[src/rtl/logic_unit_pipe.sv]
// Two-stage pipelined bitwise logic unit with valid/ready handshakes on both sides,
// registered reduction flags and a wrapping completed-transfer counter.
module logic_unit_pipe #(
  parameter int WIDTH = 4,
  parameter int CNT_W = 8
) (
  input  logic             clk,
  input  logic             rst_n,
  input  logic [WIDTH-1:0] A,
  input  logic [WIDTH-1:0] B,
  input  logic [2:0]       Op,
  input  logic             in_valid,
  output logic             in_ready,
  output logic [WIDTH-1:0] Result,
  output logic             Red_and,
  output logic             Red_or,
  output logic             out_valid,
  input  logic             out_ready,
  output logic [CNT_W-1:0] Count
);

  function automatic logic [WIDTH-1:0] f_logic_op(
    input logic [WIDTH-1:0] a,
    input logic [WIDTH-1:0] b,
    input logic [2:0]       op
  );
    logic [WIDTH-1:0] res;
    case (op)
      3'b000:  res = a & b;
      3'b001:  res = a | b;
      3'b010:  res = ~a;
      3'b011:  res = a;
      3'b100:  res = ~(a & b);
      3'b101:  res = ~(a | b);
      3'b110:  res = a ^ b;
      3'b111:  res = ~(a ^ b);
      default: res = {WIDTH{1'b0}};
    endcase
    return res;
  endfunction

  logic             r_s1_valid;
  logic [WIDTH-1:0] r_s1_a;
  logic [WIDTH-1:0] r_s1_b;
  logic [2:0]       r_s1_op;
  logic             r_s2_valid;
  logic [WIDTH-1:0] r_result;
  logic             r_red_and;
  logic             r_red_or;
  logic [CNT_W-1:0] r_count;

  logic             w_out_xfer;
  logic             w_s2_load;
  logic             w_in_ready;
  logic             w_in_xfer;
  logic [WIDTH-1:0] w_s1_result;

  // S2 refills whenever it is empty or its current item leaves this cycle.
  assign w_out_xfer  = r_s2_valid & out_ready;
  assign w_s2_load   = r_s1_valid & (~r_s2_valid | out_ready);
  assign w_in_ready  = ~r_s1_valid | w_s2_load;
  assign w_in_xfer   = in_valid & w_in_ready;
  assign w_s1_result = f_logic_op(r_s1_a, r_s1_b, r_s1_op);

  // Stage 1: operand capture; data registers only move on an accepted input.
  always_ff @(posedge clk or negedge rst_n) begin
    if (!rst_n) begin
      r_s1_valid <= 1'b0;
      r_s1_a     <= {WIDTH{1'b0}};
      r_s1_b     <= {WIDTH{1'b0}};
      r_s1_op    <= 3'b000;
    end else begin
      if (w_in_xfer) begin
        r_s1_valid <= 1'b1;
        r_s1_a     <= A;
        r_s1_b     <= B;
        r_s1_op    <= Op;
      end else if (w_s2_load) begin
        r_s1_valid <= 1'b0;
      end else begin
        r_s1_valid <= r_s1_valid;
      end
    end
  end

  // Stage 2: result and reduction flags, held stable while stalled.
  always_ff @(posedge clk or negedge rst_n) begin
    if (!rst_n) begin
      r_s2_valid <= 1'b0;
      r_result   <= {WIDTH{1'b0}};
      r_red_and  <= 1'b0;
      r_red_or   <= 1'b0;
    end else begin
      if (w_s2_load) begin
        r_s2_valid <= 1'b1;
        r_result   <= w_s1_result;
        r_red_and  <= &w_s1_result;
        r_red_or   <= |w_s1_result;
      end else if (w_out_xfer) begin
        r_s2_valid <= 1'b0;
      end else begin
        r_s2_valid <= r_s2_valid;
      end
    end
  end

  // Completed output transfers, wrapping silently.
  always_ff @(posedge clk or negedge rst_n) begin
    if (!rst_n) begin
      r_count <= {CNT_W{1'b0}};
    end else begin
      if (w_out_xfer) begin
        r_count <= r_count + CNT_W'(1);
      end else begin
        r_count <= r_count;
      end
    end
  end

  assign in_ready  = w_in_ready;
  assign Result    = r_result;
  assign Red_and   = r_red_and;
  assign Red_or    = r_red_or;
  assign out_valid = r_s2_valid;
  assign Count     = r_count;

endmodule

[config.mk]
export PLATFORM = asap7
export DESIGN_NAME = logic_unit_pipe
export DESIGN_NICKNAME = d
export VERILOG_FILES = /design/src/rtl/logic_unit_pipe.sv
export SDC_FILE = /design/constraint.sdc
export NUM_CORES = 1
export LEC_CHECK = 0
export ABC_AREA = 1
export BUFFER_PORTS_ARGS = -buffer_cell BUFx2_ASAP7_75t_R
export CAP_MARGIN = 10
export CORE_MARGIN = 1
export CORE_UTILIZATION = 40
export CORNER = BC
export CTS_CLUSTER_DIAMETER = 40
export DETAILED_ROUTE_END_ITERATION = 6
export SYNTH_ARGS = -nofsm -noshare
export SYNTH_HDL_FRONTEND = slang
export SYNTH_SLANG_ARGS = --single-unit
[constraint.sdc]
# times in ps, capacitances in fF
create_clock -name clk -period 182 [get_ports clk]
set_clock_uncertainty 10 [all_clocks]
set_input_delay 9.1 -clock clk [delete_from_list [all_inputs] [get_ports clk]]
set_output_delay 9.1 -clock clk [all_outputs]
set_load 2 [all_outputs]
* Yosys cells after proc, flatten, opt, wreduce, memory -nomap -nowiden
Cells that the tools add are included.
** Word-level totals
- Register bits after elaboration :: 27
- Output and inout port bits :: 16
- Word-level logic and storage cells :: 41
** Cells by class
- Add/subtract/negate cells :: 1
- Eq/ne operators :: 7
- Multiplexer cells :: 5
- Bitwise operators :: 14
- Reductions and logical operators :: 5
** Operator list (number)
- case mux 4 bit (8 select lines) :: 1
- NOT 4 bit :: 4
- equality test 3 bit, second input constant :: 4
- adder 8 x 1 -> 8 bit, second input constant :: 1
- equality test 3 x 2 -> 1 bit, second input constant :: 2
- bitwise AND 4 bit :: 1
- two-way mux 1 bit :: 4
- bitwise OR 4 bit :: 1
- AND reduction 4 bit :: 1
- nonzero test 2 bit :: 2
- OR reduction 4 bit :: 1
- bitwise XOR 4 bit :: 1
- bitwise AND 1 bit :: 3
- equality test 3 x 1 -> 1 bit, second input constant :: 1
- logical NOT 3 bit :: 1
- NOT 1 bit :: 2
- bitwise OR 1 bit :: 2

* Logic depth before layout (Yosys ltp)
Gate-level depths: netlist of the first run.
- Depth in word-level cells :: 6
- Gate-level depth with buffers :: 9

* Least setup slack after synthesis of the first run
OpenSTA, ideal clock, no wires.
- Path kind :: reg-to-reg
- From :: register r_s2_valid (netlist: out_valid)
- To :: register r_count[7] (netlist: Count[7])
- Library setup time :: 14.7 ps
- Arrival :: 173.2 ps
- Data required time :: 157.3 ps
- Path slack :: -15.9 ps
- Cell stages (with the launch flop) :: 9
- Buffers on the path :: 0
- Cells stage by stage :: DFFASRHQNx1 -> NOR2x1 -> NAND2x1 -> NOR2x1 -> NAND2x1 -> NOR2x1 -> NAND2x1 -> NOR2x1 -> XOR2x2
** Between the ends
- Cells in the longest elaborated chain, start to end :: 1
** Ends and longest elaborated chain
- from (decl) :: line 46 : logic r_s2_valid;
- from (signal assigned) :: line 102 : r_s2_valid <= r_s2_valid;
- bitwise AND 1 bit :: line 59 : assign w_out_xfer = r_s2_valid & out_ready;
- to (signal assigned) :: line 110 : r_count <= {CNT_W{1'b0}};
- to (signal assigned) :: line 113 : r_count <= r_count + CNT_W'(1);
- to (signal assigned) :: line 115 : r_count <= r_count;
- to (decl) :: line 50 : logic [CNT_W-1:0] r_count;
Every way passes these cells.
A chain may end at the register's enable or synchronous reset.

* Worst setup path after layout of the first run
- From :: register r_s1_op[0]
- To :: register r_red_or (netlist: Red_or)
** Between the ends
- Cells in the longest elaborated chain, start to end :: 3
- Elaborated cells between the ends (all ways) :: 10
** Ends and longest elaborated chain
- from (decl) :: line 45 : logic [2:0] r_s1_op;
- from (signal assigned) :: line 77 : r_s1_op <= Op;
- equality test 3 bit, or another cell as far along :: line 28 : case (op)
- case mux 4 bit (8 select lines) * :: line 28
- OR reduction 4 bit * :: line 98 : r_red_or <= |w_s1_result;
- to (signal assigned) :: line 98
- to (decl) :: line 49 : logic r_red_or;
Mark *: on every way between the ends. The rest lies on a longest branch, timed or not.

==> results of run 1 <==
[synth_stat cells (4+ instances only)]
cell | count | area share [%]
BUFx6f | 5 | 2.6
AO21x1 | 8 | 2.5
DFFASRHQNx1 | 27 | 36
NAND2x1 | 37 | 11
INVx1 | 26 | 4.0
OAI21x1 | 6 | 2.5
AO21x2 | 9 | 3.3
NAND3x1 | 4 | 2.3
XOR2x2 | 10 | 5.7
NOR3x1 | 4 | 2.3
NOR2x1 | 35 | 11
AND2x2 | 5 | 1.6
BUFx3 | 5 | 1.6
XNOR2x2 | 4 | 2.3
AOI21x1 | 10 | 4.1
[critical path: stages, from the launching register on]
cell and delay, ps:
DFFASRHQNx1 47, BUFx6f 19, NAND2x2 14, NOR2x2 15, NAND2x1 9, NAND2x1 10, NOR2x1 9, NAND2x1 16
NOR3x1 17, AOI21x1 9
[through the flow]
stage | hold WS, ps | cell area (µm²) | TNS, ps | setup WS, ps | util, %
after floorplan | -17.8 | 29.3 | -19.8 | -14.0 | -
after global placement | 14.4 | 33.6 | -11.5 | -5.25 | 49.9
after detailed placement | 14.3 | 33.6 | -12.9 | -5.99 | 49.9
after CTS | 2.80 | 38.1 | -26.3 | -8.51 | 56.6
after global routing | 3.75 | 38.4 | -79.7 | -15.1 | 57.0
final | 2.04 | 38.4 | -25.8 | -8.17 | 57.0
[power breakdown]
part	internal, W	switching [W]	total, W
Clock	0.0000603	0.0000716	0.000132
Combinational	0.000330	0.000329	0.000659
Sequential	0.000303	0.0000603	0.000364
Total	0.000694	0.000461	0.00115
[worst paths after layout]
| path | startpoint | end | slack (ps) | cells after the start |
|---|---|---|---|---|
| worst max-delay path | r_s1_op[0] | Red_or | -8 | 9 |
| worst min-delay path | rst_n | r_s1_b[1] | 2 | 4 |
| worst max register to register | r_s1_op[0] | Red_or | -8 | 9 |
| worst min register to register | Result[0] | Result[0] | 29 | 1 |
| max in group asynchronous | rst_n | r_s1_valid | 137 | 4 |
| min in group clk | Op[1] | r_s1_op[1] | 5 | 5 |
[repair_timing]
action	in CTS	in global routing
endpoints found under the hold margin	40	0
resized for setup	6	3
hold buffers	42	0
setup buffers	5	1
gates cloned	0	1
pin swaps	21	10
endpoints found under the setup margin	13	16
[kinds of logic after synthesis]
| group | share of synthesized area (%) |
|---|---|
| other | 0.155 |
| DFF | 36.3 |
| buffers and inverters | 11.3 |
| AOI/OAI and AO/OA | 12.7 |
| and+or+nand+nor | 31.6 |
| xor gates and xnor gates | 7.97 |
[metal layers]
metal | vias up | share of wire, % | track usage (%) | routed length (µm)
M7 | - | 0 | 0 | 0
M6 | 0 | 0 | 0 | 0
M3 | 63 | 49 | 12.0 | 233
M4 | 22 | 6.1 | 1.26 | 29
M2 | 1014 | 39 | 11.9 | 186
M5 | 0 | 4.9 | 2.54 | 23
M1 | 833 | - | - | -
[final cells by class]
class	instances	area (µm²)
inverters	30	1.44
repair buffers	99	8.09
tie cells	27	1.18
flip-flops and latches	27	10.2
clock buffers	4	0.452
multi-input cells	140	15.2
fillers	392	29.0
well taps	60	1.75
[sequential cells by signal (all words and copies together) (netlist names)]
signal,count
Count,8
Red_and,1
Red_or,1
Result,4
out_valid,1
r_s1_a,4
r_s1_b,4
r_s1_op,3
r_s1_valid,1
==> impl_summary.txt, run 1 <==
----------------------------------------------------
[Run status]
  Status ... complete, but fails checks
  Violations in the final reports ... negative setup slack

[Clock network]
  CTS H-tree depth ... 1
  TritonCTS Sinks ... 27
  Clock latency at the later pin of the worst-skew pair ... 39 ps
  CTS tree ... built
  CTS Buf Count ... 3
  Clock transition time at the flip-flop clock pins of the worst setup and hold paths ... 36 ps
  Cell at the root of the clock tree ... BUFx2
  Maximum buffer depth of the clock tree ... 2

[Layout]
  Highest-count cells in the layout ignoring fill and taps ... 74 x BUFx2, 37 x NAND2x1, 34 x NOR2x1
  Number of inserted diodes ... 0
  Most frequent standard cell in the layout excluding fill and tap cells ... BUFx2
  Area delta synth->final ... 36.2%
  Final layout net count ... 343
  Post-Layout Cell Count ... 387
  Share of cells above drive strength 1 ... 45.3%

[Job]
  Number of violations of the max-capacitance limit ... 0

[Placed design]
  Detailed-placement wirelength estimate ... 346 µm
  Port Buf Inserts ... 30
  Cells after DPL ... 334
  RePlAce Congestion ... 0.501

[STA]
  Final worst-path setup slack ... -8.17 ps
  Slew @ Worst Pin ... 89.2 ps
  Pins over their slew limit ... 0
  Final Hold Fails ... 0
  Final setup violation count ... 5
  Period utilization ... 104%
  Max-slew headroom ... 72.1%
  Maximum operating frequency ... 5.26 GHz
  Post-route minimum period ... 190 ps
  Unrepaired setup endpoints after global routing ... yes

[Synthesis]
  Top FF cell, synth ... DFFASRHQNx1
  Ys async rst share ... 100%
  Cell Area, Synth ... 28.2 µm²
  Post-Syn Instances ... 211
  Yosys cell types ... 24
  Number of synthesized register bits ... 27
  Yosys Warn Count ... 1
  Avg Cell Area, Syn ... 0.134 µm²
  Post-synthesis sequential area ratio ... 36.3%

[Floorplan]
  Placeable core area ... 67.4 µm²
  Die width ... 10.4 µm
  Num ports ... 31
  Die extent in y ... 10.4 µm
  Effective utilization at floorplan ... 41.8%
  Die Footprint ... 108 µm²
  Std-Cell Rows ... 30

[Critical path]
  Startpoint type of the worst setup path ... flop
  Worst path required time ... 198 ps
  Kind of critical path ... flop to flop
  CP Max Fanout ... 7
  Capturing element type of the critical path ... flop
  Data arrival, critical path ... 206 ps

[Detailed routing]
  Antenna violation net count after detailed routing ... 0
  Via count ... 1932
  Wire length per cell after detailed routing ... 1.22 µm
  Starting DRC count in detailed routing ... 27
  DRC violations left ... 0
  Vias per std cell ... 4.99
  First-pass iteration count of the detailed router ... 3
  Drt total wl ... 472 µm

[Global routing]
  Maximum number of pins on one net before global-route repair ... 28
  Aggregate global routing overflow ... 0
  Overall Global Routing Usage ... 5.70%
  Via count of the first global-routing pass ... 1932
  Wire length of the first global-routing pass ... 808 µm

[Pwr]
  Tot Pwr ... 0.00115 W
  VDD IR max ... 5980 µV
  Static Leak ... 21.2 nW
  Cell area power density ... 30100 nW/µm²

[Min path]
  Worst Hold Class ... primary input to asynchronous set/reset pin

----------------------------------------------------
(Power assumes the default switching activity.)
==> run 2: changes to the inputs <==
REMOVE_ABC_BUFFERS = 1   (was unset)
==> run 2 against run 1 <==
Against the previous run: the run ends with negative hold slack, negative setup slack unresolved; count of clock-buffer cells in the layout is 1 lower; fmax is 2.1% lower; total power down 1.9%; sequential power about the same; highest routed layer unchanged; flip-flop and latch count did not move; combinational power grew 2%; clock power shrank 23%; register-to-register slack worse by 4 ps; core utilization up 0.45 points.
==> impl_summary.txt, run 2 (synthesis gave the netlist of run 1 again) <==
----------------------------------------------------
[Critical path]
  Worst Setup SP ... r_s1_op[2]
  Worst Reg-to-Reg Cells ... 9 (unchanged)
  Category of cells accounting for the largest share of critical-path delay ... simple AND/OR/NAND/NOR gates
  Crit path capture ... Red_or
  Worst path required time ... 199 ps (about the same)
  CP Max Fanout ... 9 (+2)
  Startpoint of the worst-slack reg-to-reg timing path ... r_s1_op[2]
  Worst Path Buf+Inv ... 2 (+1)
  Worst reg-to-reg setup slack ... -12 ps (-4 ps)
  Startpoint type of the worst setup path ... flop
  Capturing element type of the critical path ... flop
  Critical Path Slowest Stage Cell ... DFFASRHQNx1
  Cell occurring most often along the worst timing path ... NAND2x1
  Number of cells on the critical path ... 9 (unchanged)
  Data arrival, critical path ... 211 ps (+5 ps)
  Endpoint of the lowest-slack register-to-register path ... Red_or
  Cell chain of the critical path ... BUFx6f -> INVx1 -> NOR2x2 -> NAND2x1 -> NAND2x1 -> NOR2x1 -> NAND2x1 -> NOR3x1 -> AOI21x1
  Crit path largest cell delay ... 48 ps (about the same)
  Kind of critical path ... flop to flop

[Layout]
  Highest-count cells in the layout ignoring fill and taps ... 74 x BUFx2, 36 x NAND2x1, 34 x NOR2x1
  Post-layout utilization of the core ... 57.4% (+0.45 points)
  Number of inserted diodes ... 0 (unchanged)
  Area delta synth->final ... 37.3%
  # fillers ... 396 (+1.0%)
  Post-route cell area ... 38.7 µm² (+0.80%)
  Share of cells above drive strength 1 ... 45.9% (+0.64 points)
  Number of flip-flops in the largest register ... 8 (unchanged)
  Final layout net count ... 345 (+0.58%)
  Most frequent standard cell in the layout excluding fill and tap cells ... BUFx2

[Clock network]
  TritonCTS Sinks ... 27 (unchanged)
  Clock latency at the later pin of the worst-skew pair ... 40 ps (about the same)
  CTS Buf Count ... 3 (unchanged)
  Cell at the root of the clock tree ... BUFx2
  CTS tree ... built
  Maximum buffer depth of the clock tree ... 2 (unchanged)
  CTS H-tree depth ... 1 (unchanged)
  Clock transition time at the flip-flop clock pins of the worst setup and hold paths ... 37 ps (about the same)

[Global routing]
  Maximum number of pins on one net before global-route repair ... 28 (unchanged)
  Overall Global Routing Usage ... 5.67% (-0.031 points)
  Aggregate global routing overflow ... 0 (unchanged)
  Wire length of the first global-routing pass ... 815 µm (+0.87%)
  Via count of the first global-routing pass ... 1912 (-1.0%)

[Placed design]
  Detailed-placement wirelength estimate ... 327 µm (-5.6%)
  Placed instance area ... 33.6 µm² (unchanged)
  RePlAce Congestion ... 0.513 (+2.3%)
  Port Buf Inserts ... 30 (unchanged)
  Pre-CTS worst setup slack ... -10.4 ps (-4.45 ps)

[Floorplan]
  Effective utilization at floorplan ... 41.8% (unchanged)
  Die Footprint ... 108 µm² (unchanged)
  Die width ... 10.4 µm (unchanged)
  Placeable core area ... 67.4 µm² (unchanged)
  Num ports ... 31 (unchanged)
  Die extent in y ... 10.4 µm (unchanged)
  Std-Cell Rows ... 30 (unchanged)

[Run status]
  Violations in the final reports ... negative hold slack, negative setup slack
  Status ... complete, but fails checks

[STA]
  Post-route minimum period ... 194 ps (+4.09 ps)
  Final Hold Fails ... 5 (+5)
  Final worst-path setup slack ... -12.3 ps (-4.09 ps)
  Period utilization ... 107% (+2.2 points)
  Slew @ Worst Pin ... 94.0 ps (+4.76 ps)
  Unrepaired setup endpoints after global routing ... yes
  Maximum operating frequency ... 5.15 GHz (-2.1%)
  Pins over their slew limit ... 0 (unchanged)
  Final setup violation count ... 6 (+1)
  Worst hold margin ... -1.62 ps (-3.65 ps)
  Max-slew headroom ... 70.6% (-1.5 points)

[Detailed routing]
  M4 wire len ... 24 µm (-17%)
  Starting DRC count in detailed routing ... 30 (+11%)
  Vias per std cell ... 5.05 (+1.2%)
  Via count ... 1966 (+1.8%)
  Antenna violation net count after detailed routing ... 0 (unchanged)
  Post-route M2 wirelength ... 198 µm (+6.5%)
  Total length of routed M3 wires ... 246 µm (+5.6%)
  DRC violations left ... 0 (unchanged)
  Wire length per cell after detailed routing ... 1.26 µm (+3.1%)
  Drt total wl ... 489 µm (+3.6%)
  First-pass iteration count of the detailed router ... 3 (unchanged)

[Pwr]
  VDD IR max ... 6360 µV (+6.3%)
  Cell area power density ... 29300 nW/µm² (-2.7%)
  Tot Pwr ... 0.00113 W (-1.9%)
  Static Leak ... 21.5 nW (+1.7%)

[Min path]
  Worst Hold Class ... primary input to asynchronous set/reset pin

[Job]
  Number of violations of the max-capacitance limit ... 0 (unchanged)

----------------------------------------------------
-- run 2: cell types whose count changed in the layout (fill, tap and decap cells not counted), sizes merged --
cell	before	now
AND2	7	9
BUF	103	102
INV	30	31
-- run 2: per-layer routing --
layer | vias up | GRT usage, % | share of wire [%]
M7 | - | 0 | 0
M6 | 0 | 0 | 0
M5 | 0 | 1.96 | 3.9
M4 | 18 | 1.26 | 4.9
M3 | 70 | 11.8 | 50
M2 | 1040 | 12.4 | 40
M1 | 838 | - | -
-- run 2: worst min-delay path by stage --
| stage | to | startpoint | cells after the start |
|---|---|---|---|
| after floorplan | Count[0] | rst_n | 0 |
| after global placement | r_s1_op[0] | Op[0] | 2 |
| after detailed placement | r_s1_op[1] | Op[1] | 2 |
| after CTS | r_s1_b[2] | rst_n | 4 |
| after global routing | r_s1_op[0] | Op[0] | 5 |
| final | r_s1_b[2] | rst_n | 4 |
-- run 2: worst register-to-register path: cells and delay by family, from the launching register on --
kind | cells | stage delay [ps]
and+or+nand+nor | 6 | 72
DFF | 1 | 48
buffers and inverters | 2 | 41
AOI/OAI and AO/OA | 1 | 10
-- run 2: power by group --
group	internal (W)	switching (W)	leakage, nW
Sequential	0.000303	0.0000576	3.17
Combinational	0.000333	0.000337	18.2
Clock	0.0000269	0.0000752	0.196
-- run 2: through the flow --
stage	TNS, ps	cells
floorplan	-365	223
global placement	-27.5	334
detailed placement	-33.6	334
CTS	-38.4	381
global route	-106	389
finish	-45.0	389
-- run 2: cell type report --
class,instances,area [µm²],area share [%]
Sequential cell,27,10.2,26.5
Clock inverter,1,0.0875,0.226
Clock buffer,3,0.219,0.565
Timing Repair Buffer,99,8.09,20.9
Tap cell,60,1.75,4.52
Tie cell,27,1.18,3.05
Inverter,30,1.41,3.65
Multi-Input combinational cell,142,15.7,40.6
-- run 2: timing repair --
action,CTS,global route
cloned,0,3
setup buffers,1,6
resized for setup,5,5
hold endpoints to repair,41,0
endpoints found under the setup margin,8,21
pin swaps,9,11
hold buffers,42,0
==> run 3: changes to the inputs <==
==> constraint.sdc (replaced) <==
# times in ps, capacitances in fF
create_clock -name clk -period 182 [get_ports clk]
set_clock_uncertainty 10 [all_clocks]
set_input_delay 36.4 -clock clk [delete_from_list [all_inputs] [get_ports clk]]
set_output_delay 36.4 -clock clk [all_outputs]
set_load 2 [all_outputs]
==> run 3 against run 2 <==
Against the previous run: the run ends with negative setup slack unresolved; setup slack worse by 3.1 ps; largest cell class unchanged; clock power hardly changed; wire length shrank 6.5%; largest power group unchanged; non-clock buffer count fell by 32.
==> impl_summary.txt, run 3 (synthesis gave the netlist of run 1 again) <==
----------------------------------------------------
[Run status]
  Status ... complete, but fails checks
  Violations in the final reports ... negative setup slack

[Clock network]
  CTS Buf Count ... 3 (unchanged)
  Maximum buffer depth of the clock tree ... 2 (unchanged)
  Clock transition time at the flip-flop clock pins of the worst setup and hold paths ... 38 ps (about the same)
  CTS tree ... built
  Cell at the root of the clock tree ... BUFx2
  TritonCTS Sinks ... 27 (unchanged)
  Clock latency at the later pin of the worst-skew pair ... 40 ps (about the same)
  CTS H-tree depth ... 1 (unchanged)

[STA]
  Slew @ Worst Pin ... 95.3 ps (+1.32 ps)
  Post-route minimum period ... 197 ps (+3.08 ps)
  Period utilization ... 108% (+1.7 points)
  Setup_tns ... -86.4 ps (-41.4 ps)
  Worst hold margin ... 1.52 ps (+3.14 ps)
  Final setup violation count ... 10 (+4)
  Maximum operating frequency ... 5.07 GHz (-1.6%)
  Max-slew headroom ... 70.2% (-0.41 points)
  Unrepaired setup endpoints after global routing ... yes
  Pins over their slew limit ... 0 (unchanged)
  Final Hold Fails ... 0 (-5)
  Final worst-path setup slack ... -15.3 ps (-3.08 ps)

[Pwr]
  Tot Pwr ... 0.00110 W (-2.6%)
  Static Leak ... 19.6 nW (-9.0%)
  VDD IR max ... 5780 µV (-9.0%)
  Cell area power density ... 30600 nW/µm² (+4.4%)

[Placed design]
  RePlAce Congestion ... 0.505 (-1.5%)
  Detailed-placement wirelength estimate ... 326 µm (-0.15%)
  Cells after DPL ... 332 (-0.60%)
  Port Buf Inserts ... 30 (unchanged)

[Detailed routing]
  First-pass iteration count of the detailed router ... 2 (-1)
  Wire length per cell after detailed routing ... 1.28 µm (+2.1%)
  Post-route M2 wirelength ... 193 µm (-2.5%)
  Drt total wl ... 457 µm (-6.5%)
  Via count ... 1842 (-6.3%)
  Total length of routed M3 wires ... 223 µm (-9.3%)
  Antenna violation net count after detailed routing ... 0 (unchanged)
  Vias per std cell ... 5.17 (+2.4%)
  Starting DRC count in detailed routing ... 46 (+53%)
  M4 wire len ... 24 µm (unchanged)
  DRC violations left ... 0 (unchanged)

[Critical path]
  Startpoint of the worst-slack reg-to-reg timing path ... r_s1_op[1]
  Startpoint type of the worst setup path ... flop
  Worst reg-to-reg setup slack ... -15 ps (-2 ps)
  Worst Setup SP ... out_valid
  Worst path required time ... 136 ps (-63 ps)
  Worst Reg-to-Reg Cells ... 9 (unchanged)
  CP Max Fanout ... 3 (-6)
  Capturing element type of the critical path ... output port
  Kind of critical path ... flop to output port
  Endpoint of the lowest-slack register-to-register path ... Red_or
  Data arrival, critical path ... 151 ps (-60 ps)

[Layout]
  Most frequent standard cell in the layout excluding fill and tap cells ... BUFx2
  Final layout net count ... 312 (-9.6%)
  Highest-count cells in the layout ignoring fill and taps ... 45 x BUFx2, 37 x NAND2x1, 33 x NOR2x1
  # fillers ... 374 (-5.6%)
  Share of cells above drive strength 1 ... 40.2% (-5.7 points)
  Post-Layout Cell Count ... 356 (-8.5%)
  Area delta synth->final ... 28.0%
  Number of inserted diodes ... 0 (unchanged)
  Number of flip-flops in the largest register ... 8 (unchanged)

[Floorplan]
  Die extent in y ... 10.4 µm (unchanged)
  Placeable core area ... 67.4 µm² (unchanged)
  Effective utilization at floorplan ... 41.8% (unchanged)
  Die width ... 10.4 µm (unchanged)
  Die Footprint ... 108 µm² (unchanged)
  Std-Cell Rows ... 30 (unchanged)
  Num ports ... 31 (unchanged)

[Job]
  Number of violations of the max-capacitance limit ... 0 (unchanged)

[Global routing]
  Via count of the first global-routing pass ... 1731 (-9.5%)
  Maximum number of pins on one net before global-route repair ... 28 (unchanged)
  Overall Global Routing Usage ... 5.39% (-0.27 points)
  Wire length of the first global-routing pass ... 768 µm (-5.8%)
  Aggregate global routing overflow ... 0 (unchanged)

[Min path]
  Worst Hold Class ... primary input to asynchronous set/reset pin

----------------------------------------------------
## run 3: per-layer routing
metal	share of wire (%)	global-route usage, %	vias to the layer above
M1	-	-	771
M3	49	10.3	62
M5	3.5	1.88	0
M4	5.3	1.26	20
M6	0	0	0
M7	0	0	-
M2	42	12.9	989
## run 3: what timing repair did
action                                  in CTS  in global routing
gates cloned                                 0                  2
gates resized for setup                     10                  1
endpoints found under the setup margin      10                 16
pin swaps                                   15                  1
hold buffers                                13                  0
setup buffers                                5                  0
hold endpoints to repair                    39                  0
## run 3: worst max-delay path, cell delays in order, from the launching register on
cell	delay (ps)
DFFASRHQNx1	57
INVx4	8
AO21x2	20
NAND2x2	11
BUFx3	15
## run 3: worst max-delay path by stage
stage	endpoint	slack, ps	cells after the start
floorplan	Red_or	-60	8
global placement	Count[7]	-13	8
detailed placement	Count[7]	-15	8
CTS	in_ready	-15	4
global route	Count[7]	-22	8
finish	in_ready	-15	4
## run 3: area by class of cell
class | instances | area [µm²] | share of cell area (%)
tie | 27 | 1.18 | 3.27
multi-input combinational | 141 | 15.6 | 43.2
sequential | 27 | 10.2 | 28.4
clock buffer | 3 | 0.219 | 0.606
tap | 60 | 1.75 | 4.85
clock inverter | 1 | 0.0875 | 0.243
timing repair buffer | 67 | 5.60 | 15.5
inverter | 30 | 1.43 | 3.96
## run 3: power by group
| part | total, W | internal, W | switching [W] | leakage [nW] |
|---|---|---|---|---|
| clock network | 0.000103 | 0.0000269 | 0.0000757 | 0.196 |
| logic | 0.000636 | 0.000310 | 0.000326 | 16.2 |
| registers | 0.000365 | 0.000303 | 0.0000614 | 3.17 |
| total | 0.00110 | 0.000640 | 0.000463 | 19.6 |
## run 3: stage by stage
stage	worst slack, ps	instance area (µm²)	util (%)
detailed placement	-15.0	33.4	49.5
global route	-22.2	36.1	53.5
global placement	-12.9	33.4	49.5
CTS	-15.1	35.7	53.0
floorplan	-60.0	27.5	-
finish	-15.3	36.1	53.5
